This run uses the ASAP7 PDK with modified .lib files. The gates' delay, capacitance and power values were changed, so the results differ from those of the original ASAP7. The other PDK files (.lef, .gds, wire RC) are unchanged.

--- src/rtl/dft_engine_mmio_if.sv ---
// ---------------------------------------------------------------------------
// dft_engine_mmio_if
//   Byte-wide processor bus used to reach the DFT coprocessor.
//   master : processor side (drives strobe, address and write data)
//   slave  : coprocessor side (returns combinational read data)
// Signals
//   memwrite   write strobe, sampled on the rising clock edge
//   adr        bus address
//   writedata  write data
//   memdata    read data, combinational from adr
// ---------------------------------------------------------------------------
interface dft_engine_mmio_if #(
    parameter int ADDR_W = 8,
    parameter int WIDTH  = 8
);
    logic              memwrite;
    logic [ADDR_W-1:0] adr;
    logic [WIDTH-1:0]  writedata;
    logic [WIDTH-1:0]  memdata;

    modport master (output memwrite, adr, writedata, input  memdata);
    modport slave  (input  memwrite, adr, writedata, output memdata);
endinterface

--- src/rtl/dft_engine_mmio.sv ---
// ---------------------------------------------------------------------------
// dft_engine_mmio
//   Memory-mapped N-point real-input DFT coprocessor. Software loads N signed
//   samples, sets START, polls DONE and reads normalised Re/Im bins back.
//   A single MAC computes one (k,n) term per cycle; each bin ends with a
//   STORE cycle, so a frame takes N*(N+1) cycles.
// Ports
//   clk    rising-edge clock
//   reset  synchronous, active-high
//   bus    dft_engine_mmio_if.slave (memwrite, adr, writedata, memdata)
//   irq    done & ie, registered level (only with DFT_ENGINE_IRQ_EN)
// Address map (relative to BASE_ADDR, i = sample/bin index)
//   sel 00 : write X[i] / read Re[i]
//   sel 01 : read Im[i]
//   sel 10, i=0 : CTRL write {ie,clr,start} / STATUS read {ie,overrun,done,busy}
// Configuration
//   DFT_ENGINE_IRQ_EN : adds the irq port and makes CTRL bit2 (IE) storable.
// ---------------------------------------------------------------------------
module dft_engine_mmio #(
    parameter int                WIDTH     = 8,
    parameter int                LOG2N     = 3,
    parameter int                ADDR_W    = 8,
    parameter logic [ADDR_W-1:0] BASE_ADDR = 8'hE0
) (
    input  logic             clk,
    input  logic             reset,
    dft_engine_mmio_if.slave bus
`ifdef DFT_ENGINE_IRQ_EN
    ,
    output logic             irq
`endif
);
    localparam int N     = 1 << LOG2N;
    localparam int ACC_W = WIDTH + 8 + LOG2N;
    localparam int SHIFT = 6 + LOG2N;

    typedef logic signed [WIDTH-1:0] sample_t;
    typedef logic signed [ACC_W-1:0] acc_t;
    typedef enum logic [1:0] {ST_IDLE, ST_MAC, ST_STORE} state_t;

    localparam acc_t SAT_MAX = (acc_t'(1) <<< (WIDTH - 1)) - acc_t'(1);
    localparam acc_t SAT_MIN = -(acc_t'(1) <<< (WIDTH - 1));
    localparam logic [LOG2N-1:0] LAST = LOG2N'(N - 1);

    // Twiddle tables, scale 64, indexed by eighths of a turn.
    function automatic logic signed [7:0] cos_lut(input logic [2:0] t);
        case (t)
            3'd0:    cos_lut = 8'sd64;
            3'd1:    cos_lut = 8'sd45;
            3'd2:    cos_lut = 8'sd0;
            3'd3:    cos_lut = -8'sd45;
            3'd4:    cos_lut = -8'sd64;
            3'd5:    cos_lut = -8'sd45;
            3'd6:    cos_lut = 8'sd0;
            default: cos_lut = 8'sd45;
        endcase
    endfunction

    function automatic logic signed [7:0] sin_lut(input logic [2:0] t);
        case (t)
            3'd0:    sin_lut = 8'sd0;
            3'd1:    sin_lut = 8'sd45;
            3'd2:    sin_lut = 8'sd64;
            3'd3:    sin_lut = 8'sd45;
            3'd4:    sin_lut = 8'sd0;
            3'd5:    sin_lut = -8'sd45;
            3'd6:    sin_lut = -8'sd64;
            default: sin_lut = -8'sd45;
        endcase
    endfunction

    // Normalise (floor via arithmetic shift) then clamp to the sample range.
    function automatic sample_t sat(input acc_t a);
        acc_t s;
        s = a >>> SHIFT;
        if (s > SAT_MAX)      sat = sample_t'(SAT_MAX);
        else if (s < SAT_MIN) sat = sample_t'(SAT_MIN);
        else                  sat = sample_t'(s);
    endfunction

    // ---------------- state ----------------
    state_t           state_q;
    sample_t          sample_q [N];
    sample_t          work_q   [N];
    sample_t          re_q     [N];
    sample_t          im_q     [N];
    logic [LOG2N-1:0] k_q, n_q, p_q;
    acc_t             acc_re_q, acc_im_q;
    logic             done_q, overrun_q, ie_q;
    logic             done_d, overrun_d, ie_d;

    // ---------------- bus decode ----------------
    logic             hit, busy;
    logic [1:0]       sel;
    logic [LOG2N-1:0] idx;
    logic             wr_sample, wr_ctrl, start_req, clr_req;

    assign hit       = bus.adr[ADDR_W-1:LOG2N+2] == BASE_ADDR[ADDR_W-1:LOG2N+2];
    assign sel       = bus.adr[LOG2N+1:LOG2N];
    assign idx       = bus.adr[LOG2N-1:0];
    assign busy      = (state_q != ST_IDLE);
    assign wr_sample = bus.memwrite && hit && (sel == 2'b00);
    assign wr_ctrl   = bus.memwrite && hit && (sel == 2'b10) && (idx == '0);
    assign start_req = wr_ctrl && bus.writedata[0];
    assign clr_req   = wr_ctrl && bus.writedata[1];

    // ---------------- MAC datapath ----------------
    logic [2:0] t_idx;
    acc_t       x_ext, cos_ext, sin_ext, prod_re, prod_im;

    // Phase lives in units of 1/N turn; scale it to the 8-entry table.
    assign t_idx   = 3'(p_q) << (3 - LOG2N);
    assign x_ext   = acc_t'(work_q[n_q]);
    assign cos_ext = acc_t'(cos_lut(t_idx));
    assign sin_ext = acc_t'(sin_lut(t_idx));
    assign prod_re = x_ext * cos_ext;
    assign prod_im = x_ext * sin_ext;

    // ---------------- status flags ----------------
    // NOTE: every output of this always_comb is given a default first so no
    // path leaves a value unassigned, which would otherwise infer a latch.
    always_comb begin
        done_d    = done_q;
        overrun_d = overrun_q;
        ie_d      = ie_q;
        if (state_q == ST_STORE && k_q == LAST) done_d = 1'b1;
        // CLR is applied before START so a combined write clears then starts.
        if (clr_req) begin
            done_d    = 1'b0;
            overrun_d = 1'b0;
        end
        if (start_req) begin
            if (busy) overrun_d = 1'b1;
            else      done_d    = 1'b0;
        end
`ifdef DFT_ENGINE_IRQ_EN
        if (wr_ctrl) ie_d = bus.writedata[2];
`else
        ie_d = 1'b0;
`endif
    end

    // ---------------- FSM and registers ----------------
    // NOTE: all state here uses non-blocking assignments so every register
    // samples the pre-edge values, independent of statement order.
    always_ff @(posedge clk) begin
        if (reset) begin
            state_q   <= ST_IDLE;
            k_q       <= '0;
            n_q       <= '0;
            p_q       <= '0;
            acc_re_q  <= '0;
            acc_im_q  <= '0;
            done_q    <= 1'b0;
            overrun_q <= 1'b0;
            ie_q      <= 1'b0;
            // NOTE: the register arrays are cleared on reset because software
            // may read results or start a frame without reloading samples.
            for (int i = 0; i < N; i++) begin
                sample_q[i] <= '0;
                work_q[i]   <= '0;
                re_q[i]     <= '0;
                im_q[i]     <= '0;
            end
        end else begin
            done_q    <= done_d;
            overrun_q <= overrun_d;
            ie_q      <= ie_d;

            if (wr_sample) sample_q[idx] <= bus.writedata;

            case (state_q)
                ST_IDLE: begin
                    if (start_req) begin
                        // Snapshot the samples so later bus writes only
                        // affect the next frame.
                        work_q   <= sample_q;
                        state_q  <= ST_MAC;
                        k_q      <= '0;
                        n_q      <= '0;
                        p_q      <= '0;
                        acc_re_q <= '0;
                        acc_im_q <= '0;
                    end
                end
                ST_MAC: begin
                    acc_re_q <= acc_re_q + prod_re;
                    acc_im_q <= acc_im_q - prod_im;
                    n_q      <= n_q + 1'b1;
                    p_q      <= p_q + k_q;   // wraps mod N by width
                    if (n_q == LAST) state_q <= ST_STORE;
                end
                ST_STORE: begin
                    re_q[k_q] <= sat(acc_re_q);
                    im_q[k_q] <= sat(acc_im_q);
                    acc_re_q  <= '0;
                    acc_im_q  <= '0;
                    n_q       <= '0;
                    p_q       <= '0;
                    if (k_q == LAST) begin
                        k_q     <= '0;
                        state_q <= ST_IDLE;
                    end else begin
                        k_q     <= k_q + 1'b1;
                        state_q <= ST_MAC;
                    end
                end
                default: state_q <= ST_IDLE;
            endcase
        end
    end

`ifdef DFT_ENGINE_IRQ_EN
    logic irq_q;
    always_ff @(posedge clk) begin
        if (reset) irq_q <= 1'b0;
        else       irq_q <= done_d & ie_d;
    end
    assign irq = irq_q;
`endif

    // ---------------- read mux ----------------
    always_comb begin
        bus.memdata = '0;
        if (hit) begin
            case (sel)
                2'b00:   bus.memdata = re_q[idx];
                2'b01:   bus.memdata = im_q[idx];
                2'b10:   if (idx == '0) bus.memdata = WIDTH'({ie_q, overrun_q, done_q, busy});
                default: bus.memdata = '0;
            endcase
        end
    end
endmodule

--- src/flat_wrapper.sv ---
// flat-port wrapper written by rule: the top's interface ports become plain ports
module dft_engine_mmio_flat 
#(
    parameter int                WIDTH     = 8,
    parameter int                LOG2N     = 3,
    parameter int                ADDR_W    = 8,
    parameter logic [ADDR_W-1:0] BASE_ADDR = 8'hE0
)
  (clk, reset, bus_memwrite, bus_adr, bus_writedata, bus_memdata);
  dft_engine_mmio_if #(.ADDR_W(ADDR_W), .WIDTH(WIDTH)) bus_i ();
  input  logic clk;
  input  logic reset;
  input wire logic [$bits(bus_i.memwrite)-1:0] bus_memwrite;
  input wire logic [$bits(bus_i.adr)-1:0] bus_adr;
  input wire logic [$bits(bus_i.writedata)-1:0] bus_writedata;
  output wire logic [$bits(bus_i.memdata)-1:0] bus_memdata;
  assign bus_i.memwrite = bus_memwrite;
  assign bus_i.adr = bus_adr;
  assign bus_i.writedata = bus_writedata;
  assign bus_memdata = bus_i.memdata;
  dft_engine_mmio #(.WIDTH(WIDTH), .LOG2N(LOG2N), .ADDR_W(ADDR_W), .BASE_ADDR(BASE_ADDR)) u_core (.clk(clk), .reset(reset), .bus(bus_i));
endmodule
--- config.mk ---
export PLATFORM = asap7
export DESIGN_NAME = dft_engine_mmio_flat
export DESIGN_NICKNAME = d
export VERILOG_FILES = /design/src/rtl/dft_engine_mmio_if.sv /design/src/rtl/dft_engine_mmio.sv /design/src/flat_wrapper.sv
export SDC_FILE = /design/constraint.sdc
export NUM_CORES = 1
export LEC_CHECK = 0
export BC_NLDM_LIB_FILES = /design/modified/asap7sc7p5t_AO_RVT_FF_nldm_211120.lib /design/modified/asap7sc7p5t_INVBUF_RVT_FF_nldm_220122.lib /design/modified/asap7sc7p5t_OA_RVT_FF_nldm_211120.lib /design/modified/asap7sc7p5t_SIMPLE_RVT_FF_nldm_211120.lib /design/modified/asap7sc7p5t_SEQ_RVT_FF_nldm_220123.lib
export BUFFER_PORTS_ARGS = -buffer_cell BUFx2_ASAP7_75t_R
export CAP_MARGIN = 20
export CORE_MARGIN = 1.2
export CORE_UTILIZATION = 65
export CORNER = BC
export CTS_CLUSTER_SIZE = 16
export DETAILED_ROUTE_END_ITERATION = 7
export PLACE_DENSITY = 0.8
export SLEW_MARGIN = 25
export SYNTH_ARGS = -nofsm -noshare
export SYNTH_HDL_FRONTEND = slang
export SYNTH_SLANG_ARGS = --single-unit
--- constraint.sdc ---
# times in ps, capacitances in fF
create_clock -name clk -period 1430 [get_ports clk]
set_input_delay 143 -clock clk [delete_from_list [all_inputs] [get_ports clk]]
set_output_delay 143 -clock clk [all_outputs]
set_load 1 [all_outputs]
--- asap7_excerpts/config.mk ---
# Some lines of asap7/config.mk
# A value set with ?= is a default, which the design's own settings replace.
export DONT_USE_CELLS          = *x1p*_ASAP7* *xp*_ASAP7*
export DONT_USE_CELLS          += SDF* ICG*
export PLACE_DENSITY ?= 0.60
export MIN_ROUTING_LAYER       ?= M2
export MIN_CLK_ROUTING_LAYER   ?= M4
export MAX_ROUTING_LAYER       ?= M7
--- asap7_excerpts/tech.lef ---
# Some lines of asap7/lef/asap7_tech_1x_201209.lef
LAYER M2
  TYPE ROUTING ;
  DIRECTION HORIZONTAL ;
  WIDTH 0.018 ;
  PITCH 0.045 0.036 ;
END M2
LAYER M3
  TYPE ROUTING ;
  DIRECTION VERTICAL ;
  PITCH 0.036 ;
  WIDTH 0.018 ;
END M3
LAYER M4
  TYPE ROUTING ;
  DIRECTION HORIZONTAL ;
  PITCH 0.048 ;
  WIDTH 0.024 ;
END M4
LAYER M5
  TYPE ROUTING ;
  DIRECTION VERTICAL ;
  PITCH 0.048 ;
  WIDTH 0.024 ;
END M5
LAYER M6
  TYPE ROUTING ;
  DIRECTION HORIZONTAL ;
  PITCH 0.064 ;
  WIDTH 0.032 ;
END M6
LAYER M7
  TYPE ROUTING ;
  DIRECTION VERTICAL ;
  PITCH 0.064 ;
  WIDTH 0.032 ;
  TYPE ROUTING ;
  DIRECTION VERTICAL ;
END M7
# Some lines of asap7/lef/asap7sc7p5t_28_R_1x_220121a.lef
SITE asap7sc7p5t
  CLASS CORE ;
  SIZE 0.054 BY 0.270 ;
END asap7sc7p5t
--- asap7_excerpts/setRC.tcl ---
# Some lines of asap7/setRC.tcl
# kohm/um and fF/um, for estimates until the routed wires are extracted.
set_layer_rc -layer M2 -resistance 4.62311E-02 -capacitance 1.84542E-01
set_layer_rc -layer M3 -resistance 3.63251E-02 -capacitance 1.53955E-01
set_layer_rc -layer M4 -resistance 2.03083E-02 -capacitance 1.89434E-01
set_layer_rc -layer M5 -resistance 1.93005E-02 -capacitance 1.71593E-01
set_layer_rc -layer M6 -resistance 1.18619E-02 -capacitance 1.76146E-01
set_layer_rc -layer M7 -resistance 1.25311E-02 -capacitance 1.47030E-01
set_wire_rc -signal -resistance 3.23151E-02 -capacitance 1.73323E-01
set_wire_rc -clock -resistance 5.13971E-02 -capacitance 1.44549E-01
--- asap7_excerpts/modified/cells.lib ---
/* modified .lib (not the original values) */
/* Excerpt of the modified library that the flow read. Cells: for some kinds of gate, the type with
   the most instances after synthesis. Some cells of the worst setup path after synthesis are
   included. Some of that path's arcs have their delay table, with only the index points near the
   path's slews and loads. Of an arc's conditions, only those that set its delay on the path are
   kept. The other tables are samples, cut to their first index points. All files have the units and
   conditions of the first. Other cells, attributes and tables are omitted. */
/* /design/modified/asap7sc7p5t_AO_RVT_FF_nldm_211120.lib (modified) */
library (asap7sc7p5t_AO_RVT_FF_nldm_211120) {
  delay_model : table_lookup;
  capacitive_load_unit (1,ff);
  leakage_power_unit : "1pW";
  time_unit : "1ps";
  voltage_unit : "1V";
  nom_voltage : 0.77;
  lu_table_template (delay_template_7x7_x1) {
    variable_1 : input_net_transition;
    variable_2 : total_output_net_capacitance;
  }
  cell (AO21x1_ASAP7_75t_R) {
    area : 0.08748;
    leakage_power () {
      value : 68.0725;
    }
    pin (Y) {
      direction : output;
      function : "(A1 * A2) + (B)";
      max_capacitance : 46.08;
      timing () {
        related_pin : "A2";
        timing_sense : positive_unate;
        timing_type : combinational;
        cell_rise (delay_template_7x7_x1) {
          index_1 ("5, 10");
          index_2 ("0.72, 1.44, 2.88");
          values ( \
            "11.5232, 13.6346, 17.4169", \
            "12.8089, 14.9175, 18.7035" \
          );
        }
      }
    }
    pin (A1) {
      direction : input;
      capacitance : 0.682009;
    }
    pin (A2) {
      direction : input;
      capacitance : 0.69759;
    }
    pin (B) {
      direction : input;
      capacitance : 0.697909;
    }
  }
}
/* /design/modified/asap7sc7p5t_INVBUF_RVT_FF_nldm_220122.lib (modified) */
library (asap7sc7p5t_INVBUF_RVT_FF_nldm_211120) {
  lu_table_template (delay_template_7x7_x1) {
    variable_1 : input_net_transition;
    variable_2 : total_output_net_capacitance;
  }
  cell (BUFx2_ASAP7_75t_R) {
    area : 0.0729;
    leakage_power () {
      value : 60.885;
    }
    pin (Y) {
      direction : output;
      function : "A";
      max_capacitance : 92.16;
    }
    pin (A) {
      direction : input;
      capacitance : 0.790548;
    }
  }
  cell (BUFx3_ASAP7_75t_R) {
    area : 0.08748;
    pin (Y) {
      direction : output;
      function : "A";
      max_capacitance : 92.16;
      timing () {
        related_pin : "A";
        timing_sense : positive_unate;
        timing_type : combinational;
        cell_fall (delay_template_7x7_x1) {
          index_1 ("10, 20");
          index_2 ("5.76, 11.52");
          values ( \
            "18.6537, 23.5973", \
            "21.8319, 26.7887" \
          );
        }
      }
    }
    pin (A) {
      direction : input;
      capacitance : 0.950113;
    }
  }
  cell (INVx1_ASAP7_75t_R) {
    area : 0.04374;
    leakage_power () {
      value : 30.3331;
    }
    pin (Y) {
      direction : output;
      function : "!A";
      max_capacitance : 46.08;
      timing () {
        related_pin : "A";
        timing_sense : negative_unate;
        timing_type : combinational;
        cell_fall (delay_template_7x7_x1) {
          index_1 ("20, 40, 80");
          index_2 ("1.44, 2.88");
          values ( \
            "7.72175, 10.9128", \
            "9.89269, 14.2077", \
            "12.559, 18.256" \
          );
        }
      }
    }
    pin (A) {
      direction : input;
      capacitance : 0.977714;
    }
  }
}
/* /design/modified/asap7sc7p5t_OA_RVT_FF_nldm_211120.lib (modified) */
library (asap7sc7p5t_OA_RVT_FF_nldm_211120) {
  lu_table_template (delay_template_7x7_x1) {
    variable_1 : input_net_transition;
    variable_2 : total_output_net_capacitance;
  }
  power_lut_template (power_template_7x7_x1) {
    variable_1 : input_transition_time;
    variable_2 : total_output_net_capacitance;
  }
  cell (OA211x2_ASAP7_75t_R) {
    area : 0.11664;
    leakage_power () {
      value : 56.0337;
    }
    pin (Y) {
      direction : output;
      function : "(A1 * B * C) + (A2 * B * C)";
      max_capacitance : 92.16;
      timing () {
        related_pin : "C";
        timing_sense : positive_unate;
        timing_type : combinational;
        when : "(A1 * A2 * B)";
        cell_fall (delay_template_7x7_x1) {
          index_1 ("5, 10, 20");
          index_2 ("1.44, 2.88, 5.76");
          values ( \
            "26.058, 28.8462, 33.276", \
            "27.5238, 30.3248, 34.7669", \
            "30.6732, 33.4789, 37.9066" \
          );
        }
      }
      internal_power () {
        related_pin : "C";
        when : "(!A1 * A2 * B)";
        rise_power (power_template_7x7_x1) {
          index_1 ("5, 10, 20");
          index_2 ("1.44, 2.88");
          values ( \
            "0.212846, 0.218411", \
            "0.210873, 0.216249", \
            "0.208423, 0.212964" \
          );
        }
      }
    }
    pin (A1) {
      direction : input;
      capacitance : 0.562813;
    }
    pin (A2) {
      direction : input;
      capacitance : 0.593236;
    }
    pin (B) {
      direction : input;
      capacitance : 0.454498;
    }
    pin (C) {
      direction : input;
      capacitance : 0.465151;
    }
  }
}
/* /design/modified/asap7sc7p5t_SIMPLE_RVT_FF_nldm_211120.lib (modified) */
library (asap7sc7p5t_SIMPLE_RVT_FF_nldm_250407) {
  lu_table_template (delay_template_7x7) {
    variable_1 : input_net_transition;
    variable_2 : total_output_net_capacitance;
  }
  power_lut_template (power_template_7x7) {
    variable_1 : input_transition_time;
    variable_2 : total_output_net_capacitance;
  }
  cell (AND2x2_ASAP7_75t_R) {
    area : 0.08748;
    cell_leakage_power : 68.5421;
    leakage_power () {
      value : 68.5421;
    }
    pin (Y) {
      direction : output;
      function : "(A * B)";
      max_capacitance : 92.16;
      timing () {
        related_pin : "B";
        timing_sense : positive_unate;
        timing_type : combinational;
        cell_rise (delay_template_7x7) {
          index_1 ("10, 20, 40");
          index_2 ("1.44, 2.88");
          values ( \
            "21.61, 24.9857", \
            "25.2099, 28.5838", \
            "29.97, 33.4121" \
          );
        }
      }
    }
    pin (A) {
      direction : input;
      capacitance : 0.616424;
    }
    pin (B) {
      direction : input;
      capacitance : 0.628942;
    }
  }
  cell (FAx1_ASAP7_75t_R) {
    area : 0.20412;
    cell_leakage_power : 101.801;
    leakage_power () {
      value : 101.801;
    }
    pin (CON) {
      direction : output;
      function : "(!A * !B) + (!A * !CI) + (!B * !CI)";
      max_capacitance : 46.08;
    }
    pin (SN) {
      direction : output;
      function : "(A * B * !CI) + (A * !B * CI) + (!A * B * CI) + (!A * !B * !CI)";
      max_capacitance : 46.08;
    }
    pin (A) {
      direction : input;
      capacitance : 2.00241;
    }
    pin (B) {
      direction : input;
      capacitance : 2.19714;
    }
    pin (CI) {
      direction : input;
      capacitance : 1.61826;
    }
  }
  cell (MAJx2_ASAP7_75t_R) {
    area : 0.13122;
    pin (Y) {
      direction : output;
      function : "(A * B) + (A * C) + (B * C)";
      max_capacitance : 92.16;
      timing () {
        related_pin : "C";
        timing_sense : positive_unate;
        timing_type : combinational;
        when : "(!A * B)";
        cell_fall (delay_template_7x7) {
          index_1 ("5, 10");
          index_2 ("1.44, 2.88");
          values ( \
            "22.5953, 25.5476", \
            "24.1659, 27.1156" \
          );
        }
      }
    }
    pin (A) {
      direction : input;
      capacitance : 0.646887;
    }
    pin (B) {
      direction : input;
      capacitance : 1.22569;
    }
    pin (C) {
      direction : input;
      capacitance : 1.05552;
    }
  }
  cell (NAND2x1_ASAP7_75t_R) {
    area : 0.08748;
    cell_leakage_power : 53.3066;
    leakage_power () {
      value : 53.3066;
    }
    pin (Y) {
      direction : output;
      function : "(!A) + (!B)";
      max_capacitance : 46.08;
      internal_power () {
        related_pin : "B";
        rise_power (power_template_7x7) {
          index_1 ("5, 10");
          index_2 ("0.72, 1.44, 2.88");
          values ( \
            "0.217553, 0.237856, 0.256433", \
            "0.198421, 0.216036, 0.236525" \
          );
        }
      }
    }
    pin (A) {
      direction : input;
      capacitance : 1.59689;
    }
    pin (B) {
      direction : input;
      capacitance : 1.59921;
    }
  }
  cell (NAND3x1_ASAP7_75t_R) {
    area : 0.16038;
    pin (Y) {
      direction : output;
      function : "(!A) + (!B) + (!C)";
      max_capacitance : 46.08;
      timing () {
        related_pin : "C";
        timing_sense : negative_unate;
        timing_type : combinational;
        cell_rise (delay_template_7x7) {
          index_1 ("10, 20");
          index_2 ("2.88, 5.76");
          values ( \
            "15.2144, 21.6001", \
            "18.0303, 24.4255" \
          );
        }
      }
    }
    pin (A) {
      direction : input;
      capacitance : 2.10261;
    }
    pin (B) {
      direction : input;
      capacitance : 2.0453;
    }
    pin (C) {
      direction : input;
      capacitance : 1.97345;
    }
  }
  cell (NOR2x1_ASAP7_75t_R) {
    area : 0.08748;
    cell_leakage_power : 39.4507;
    leakage_power () {
      value : 39.4507;
    }
    pin (Y) {
      direction : output;
      function : "(!A * !B)";
      max_capacitance : 46.08;
      timing () {
        related_pin : "A";
        timing_sense : negative_unate;
        timing_type : combinational;
        cell_rise (delay_template_7x7) {
          index_1 ("5, 10, 20");
          index_2 ("0.72, 1.44, 2.88");
          values ( \
            "6.93307, 8.86336, 12.6387", \
            "8.1784, 10.1703, 13.9646", \
            "9.78279, 12.1577, 16.3737" \
          );
        }
      }
    }
    pin (A) {
      direction : input;
      capacitance : 1.5579;
    }
    pin (B) {
      direction : input;
      capacitance : 1.57899;
    }
  }
  cell (OR3x1_ASAP7_75t_R) {
    area : 0.08748;
    cell_leakage_power : 42.2279;
    leakage_power () {
      value : 42.2279;
    }
    pin (Y) {
      direction : output;
      function : "(A) + (B) + (C)";
      max_capacitance : 46.08;
      timing () {
        related_pin : "C";
        timing_sense : positive_unate;
        timing_type : combinational;
        cell_fall (delay_template_7x7) {
          index_1 ("5, 10");
          index_2 ("0.72, 1.44, 2.88");
          values ( \
            "14.2186, 16.0669, 19.1336", \
            "14.8554, 16.703, 19.7689" \
          );
        }
      }
    }
    pin (A) {
      direction : input;
      capacitance : 0.719065;
    }
    pin (B) {
      direction : input;
      capacitance : 0.674506;
    }
    pin (C) {
      direction : input;
      capacitance : 0.710895;
    }
  }
  cell (XNOR2x2_ASAP7_75t_R) {
    area : 0.16038;
    cell_leakage_power : 125.036;
    leakage_power () {
      value : 125.036;
    }
    pin (Y) {
      direction : output;
      function : "(A * B) + (!A * !B)";
      max_capacitance : 92.16;
      timing () {
        related_pin : "A";
        timing_sense : negative_unate;
        timing_type : combinational;
        when : "!B";
        cell_fall (delay_template_7x7) {
          index_1 ("5, 10");
          index_2 ("1.44, 2.88, 5.76");
          values ( \
            "25.368, 28.0493, 32.4697", \
            "26.8793, 29.5591, 33.9753" \
          );
        }
      }
    }
    pin (A) {
      direction : input;
      capacitance : 1.09306;
    }
    pin (B) {
      direction : input;
      capacitance : 1.02448;
    }
  }
}
/* /design/modified/asap7sc7p5t_SEQ_RVT_FF_nldm_220123.lib (modified) */
library (asap7sc7p5t_SEQ_RVT_FF_nldm_220123) {
  lu_table_template (delay_template_7x7) {
    variable_1 : input_net_transition;
    variable_2 : total_output_net_capacitance;
  }
  power_lut_template (passive_power_template_7x1) {
    variable_1 : input_transition_time;
  }
  cell (DFFHQNx1_ASAP7_75t_R) {
    area : 0.2916;
    leakage_power () {
      value : 120.558;
    }
    pin (QN) {
      direction : output;
      function : "IQN";
      max_capacitance : 46.08;
      timing () {
        related_pin : "CLK";
        timing_sense : non_unate;
        timing_type : rising_edge;
        cell_rise (delay_template_7x7) {
          index_1 ("5, 10");
          index_2 ("2.88, 5.76, 11.52");
          values ( \
            "35.3023, 42.8691, 56.1145", \
            "36.5799, 44.1637, 57.42" \
          );
        }
      }
    }
    pin (CLK) {
      direction : input;
      capacitance : 0.642072;
      internal_power () {
        when : "(!D * !QN)";
        fall_power (passive_power_template_7x1) {
          index_1 ("5, 10, 20");
          values ( \
            "0.788333, 0.78197, 0.776306" \
          );
        }
      }
    }
    pin (D) {
      direction : input;
      capacitance : 0.76426;
    }
    ff (IQN,IQNN) {
      clocked_on : "CLK";
      next_state : "!D";
    }
  }
}
# results with the modified .lib
; ---- The excerpt's cells in the synthesized netlist
[synth_cell_usage]
columns = cell, n, area_um2
row1 = DFFHQNx1, 307, 89.521
row2 = NAND2x1, 278, 24.319
row3 = INVx1, 269, 11.766
row4 = OA211x2, 240, 27.994
row5 = OR3x1, 189, 16.534
row6 = BUFx2, 164, 11.956
row7 = AO21x1, 90, 7.873
row8 = XNOR2x2, 89, 14.274
row9 = AND2x2, 89, 7.786
row10 = FAx1, 78, 15.921
row11 = NOR2x1, 48, 4.199
row12 = MAJx2, 23, 3.018
row13 = BUFx3, 7, 0.612
row14 = NAND3x1, 4, 0.642
row15 = types not in the excerpt (37), 474, 57.401
row16 = all cells, 2349, 293.816

; ---- Cell delays on the worst setup path before layout
; Ideal clock, no wire load.
[synth_launch]
path_type = flip-flop to flip-flop
launch_clk_at_ps = 0.0
[synth_arcs]
columns = cell, arc, edges, in_slew_ps, load_cap_fF, cell_delay_ps
row1 = DFFHQNx1, CLK -> QN, rise -> rise, 0.0, 8.48, 47.8
row2 = BUFx12f, A -> Y, rise -> rise, 47.5, 15.89, 23.9
row3 = NAND2x1, A -> Y, rise -> fall, 14.4, 0.46, 5.2
row4 = OA211x2, C -> Y, fall -> fall, 6.8, 0.71, 25.2
row5 = OR3x1, C -> Y, fall -> fall, 9.0, 1.82, 17.4
row6 = BUFx6f, A -> Y, fall -> fall, 10.1, 9.56, 17.4
row7 = NAND3x1, C -> Y, fall -> rise, 11.9, 3.65, 17.5
row8 = INVx1, A -> Y, rise -> fall, 26.2, 2.07, 10.0
row9 = BUFx3, A -> Y, fall -> fall, 12.3, 8.42, 21.7
row10 = BUFx2, A -> Y, fall -> fall, 17.6, 10.89, 30.4
row11 = FAx1, CI -> CON, fall -> rise, 30.6, 2.19, 33.8
row12 = FAx1, CON -> SN, rise -> fall, 50.6, 0.98, 18.9
row13 = [... 13 more ...], -, -, -, -, -
row14 = AO21x1, A2 -> Y, rise -> rise, 8.7, 0.68, 12.4
row15 = AO21x1, A1 -> Y, rise -> rise, 8.0, 1.83, 15.1
row16 = AOI21x1, A2 -> Y, rise -> fall, 13.9, 2.04, 9.6
row17 = OR2x2, B -> Y, fall -> fall, 14.1, 2.15, 14.5
row18 = MAJx2, C -> Y, fall -> fall, 7.1, 1.47, 23.3
row19 = AOI22x1, A2 -> Y, fall -> rise, 10.8, 3.35, 15.8
row20 = OA21x2, A2 -> Y, rise -> rise, 30.2, 0.67, 19.1
row21 = OA21x2, A2 -> Y, rise -> rise, 6.8, 0.59, 13.6
row22 = OA22x2, B1 -> Y, rise -> rise, 7.6, 1.09, 16.1
row23 = XNOR2x2, A -> Y, rise -> fall, 7.4, 1.15, 25.6
row24 = OAI22x1, B1 -> Y, fall -> rise, 8.2, 0.63, 9.2
row25 = AND2x2, B -> Y, rise -> rise, 16.9, 0.76, 22.5
[synth_path_end]
arrival_time_ps = 810.0
required_ps = 1417.3
slack_ps = 607.2

# results with the modified .lib
==> flow_summary.json <==
{
  "syn2layout_area_growth_pct": 0.789,
  "worstPathArrival_ps": 1083,
  "ys_top_cells_by_area": "DFFHQNx1, OA211x2, NAND2x1",
  "max_stage_delay_ps": 93,
  "m4_length_um": 733,
  "postRouteAntennaNets": 0,
  "async_flop_share": 0,
  "fin_skew_ps": 9.12,
  "synth_top_area_cell": "DFFHQNx1",
  "grt_first_pass_wirelength_mm": 9.23,
  "rr_startpoint": "u_core.n_q[1]$_SDFFE_PP0P_",
  "synthCells": 2349,
  "yosysWarnings": 1,
  "power_density_mw_per_mm2": 2290,
  "die_w_um": 23.7,
  "finalPower_mw": 0.677,
  "synth.distinct_cells": 51,
  "clkSinkCount": 307,
  "crit_required_ps": 1511,
  "syn_area_sq_um": 294,
  "cp_slowest_cell": "DFFHQNx1",
  "synth_top_area_frac": 0.305,
  "clockRootBuffer": "BUFx4",
  "cap_violations": 0,
  "grt_remaining_overflow": 0,
  "holdPathStages": 1,
  "cts_htree_levels": 1,
  "reg2regPathDepth": 29,
  "path_clk_slew_ps": 16,
  "max-vdd-ir-drop_uv": 1510,
  "postCtsSetupRepairBufs": 0,
  "reg2reg_to": "u_core.acc_re_q[17]$_SDFFE_PP0P_",
  "clockBufferDepth": 3,
  "yosysSeqAreaShare": 0.305,
  "via_per_inst": 8.42,
  "drive_gt1_frac": 0.309,
  "synth_common_cells": "DFFHQNx1, NAND2x1, INVx1",
  "maxSlewHeadroom": 0.266,
  "grt.total_usage": 0.123,
  "m2_length_mm": 2.09,
  "period_share": 0.701,
  "die_area_sq_um": 560,
  "clkLatencyLatePin_ps": 93,
  "finalNetCount": 2334,
  "dp_hpwl_mm": 4.04,
  "worstPathMaxFanout": 31,
  "port_buffers": 26,
  "drv_slew": 0,
  "grt_pass1_vias": 18200,
  "drc": 0,
  "fmax_mhz": 997,
  "core_sq_um": 446,
  "fin_setup_tns_ps": 0,
  "grt_max_degree": 115,
  "rsz0062_at_grt": "false",
  "critPathCaptureType": "register",
  "wl_m3_mm": 2.96,
  "antenna_cells": 0,
  "first_iter_violations": 591,
  "pin_count": 27,
  "dpl.cell_count": 2358,
  "synth_ff_type": "DFFHQNx1",
  "worstMarginPinSlew_ps": 235,
  "final-hold-violation-count": 0,
  "yosysMostFrequentCell": "DFFHQNx1",
  "place_area_sq_um": 287,
  "fin_area_sq_um": 296,
  "fin_cells": 2415,
  "cts_buffers": 31,
  "cts_resized": 0,
  "firstDrtPassIters": 4,
  "setup_viol": 0,
  "drt-wirelength-per-cell_um": 2.43,
  "holdBufCountCts": 0,
  "critPathLaunchType": "register",
  "min_path_type": "register to register",
  "min_from": "u_core.acc_im_q[1]$_SDFFE_PP0P_",
  "totalWireLength_mm": 5.87,
  "cts_tree": "done",
  "power_leakage_nw": 147,
  "synth_nets": 2446,
  "path_common_cell": "FAx1",
  "avgSynthCellArea_sq_um": 0.125,
  "layout_min_cycle_time_ps": 1003,
  "worstSetupPathType": "register to register",
  "hold_end": "u_core.acc_im_q[1]$_SDFFE_PP0P_",
  "status": "finished clean",
  "rrSetupSlack_ps": 427,
  "start_util": 0.659,
  "rows": 78,
  "vias": 20300,
  "gp_congestion": 0.601,
  "die_y_um": 23.7,
  "ys_ff_latch": 307
}
sequential cells by signal (all words and copies together) (netlist names):
| register | cells |
|---|---|
| u_core.sample_q | 64 |
| u_core.re_q | 64 |
| u_core.n_q | 3 |
| u_core.im_q | 64 |
| u_core.p_q | 3 |
| u_core.k_q | 3 |
| u_core.acc_re_q | 19 |
| u_core.state_q | 2 |
| u_core.overrun_q | 1 |
| u_core.done_q | 1 |
| u_core.acc_im_q | 19 |
| u_core.work_q | 64 |
worst max-delay path: cells and delay by family (launching register included):
| kind | cells | cell delay [ps] |
|---|---|---|
| XOR/XNOR | 1 | 26 |
| buffers and inverters | 6 | 152 |
| flip-flops | 1 | 93 |
| AO/OA/AOI/OAI | 9 | 155 |
| AND/OR/NAND/NOR | 5 | 141 |
| adder cells (fa/ha/maj) | 8 | 397 |
worst max-delay path by stage:
stage,startpoint,end
floorplan,u_core.n_q[0]$_SDFFE_PP0P_,u_core.acc_re_q[17]$_SDFFE_PP0P_
global route,u_core.n_q[1]$_SDFFE_PP0P_,u_core.acc_re_q[17]$_SDFFE_PP0P_
CTS,u_core.n_q[1]$_SDFFE_PP0P_,u_core.acc_re_q[17]$_SDFFE_PP0P_
detailed placement,u_core.n_q[1]$_SDFFE_PP0P_,u_core.acc_re_q[17]$_SDFFE_PP0P_
finish,u_core.n_q[1]$_SDFFE_PP0P_,u_core.acc_re_q[17]$_SDFFE_PP0P_
global placement,u_core.n_q[1]$_SDFFE_PP0P_,u_core.acc_re_q[17]$_SDFFE_PP0P_
cell usage in the layout (no fill, tap or decap), types with 64 or more instances in the layout:
| cell type | n |
|---|---|
| OAI21x1 | 123 |
| XNOR2x2 | 89 |
| DFFHQNx1 | 307 |
| OA211x2 | 240 |
| INVx1 | 268 |
| OR3x1 | 189 |
| AND2x2 | 89 |
| OA21x2 | 64 |
| NAND2x1 | 278 |
| AO21x1 | 90 |
| FAx1 | 78 |
layer usage:
layer	vias to the layer above	track usage
M3	1389	0.255
M6	0	0
M5	2	0.0145
M7	-	0
M2	11300	0.307
M4	96	0.0222
M1	7542	-
area by class of cell:
cell class                 count  area [sq um]
sequential                   307          89.5
tap                          156          4.55
timing repair buffer          35          3.41
clock inverter                 6         0.525
inverter                     271          11.9
clock buffer                  49          7.79
multi-input combinational   1591           178
fill                        2272           150
power breakdown:
group / leakage [nW] / internal (mW) / switching [mW] / total (mW)
clock network: 5.01 / 0.113 / 0.141 / 0.254
logic: 102 / 0.0237 / 0.0486 / 0.0724
registers: 40.5 / 0.350 / 0.00124 / 0.351
logic make-up after synthesis:
family	count (synthesis)	share of synthesized area
AND/OR/NAND/NOR	724	0.220
AO/OA/AOI/OAI	634	0.251
buffers and inverters	451	0.0882
flip-flops	307	0.305
XOR/XNOR	132	0.0725
adder cells (fa/ha/maj)	101	0.0645
through the flow:
| stage | utilization | hold slack, ps | setup WS, ps |
|---|---|---|---|
| 6_report | 0.664 | 31.6 | 427 |
| 4_1_cts | 0.663 | 31.7 | 442 |
| 3_5_place_dp | 0.644 | 31.2 | 443 |
| 2_1_floorplan | - | 30.5 | 607 |
| 5_1_grt | 0.664 | 32.4 | 380 |
| 3_3_place_gp | 0.644 | 31.2 | 457 |
Power figures use the tool's default switching activity.
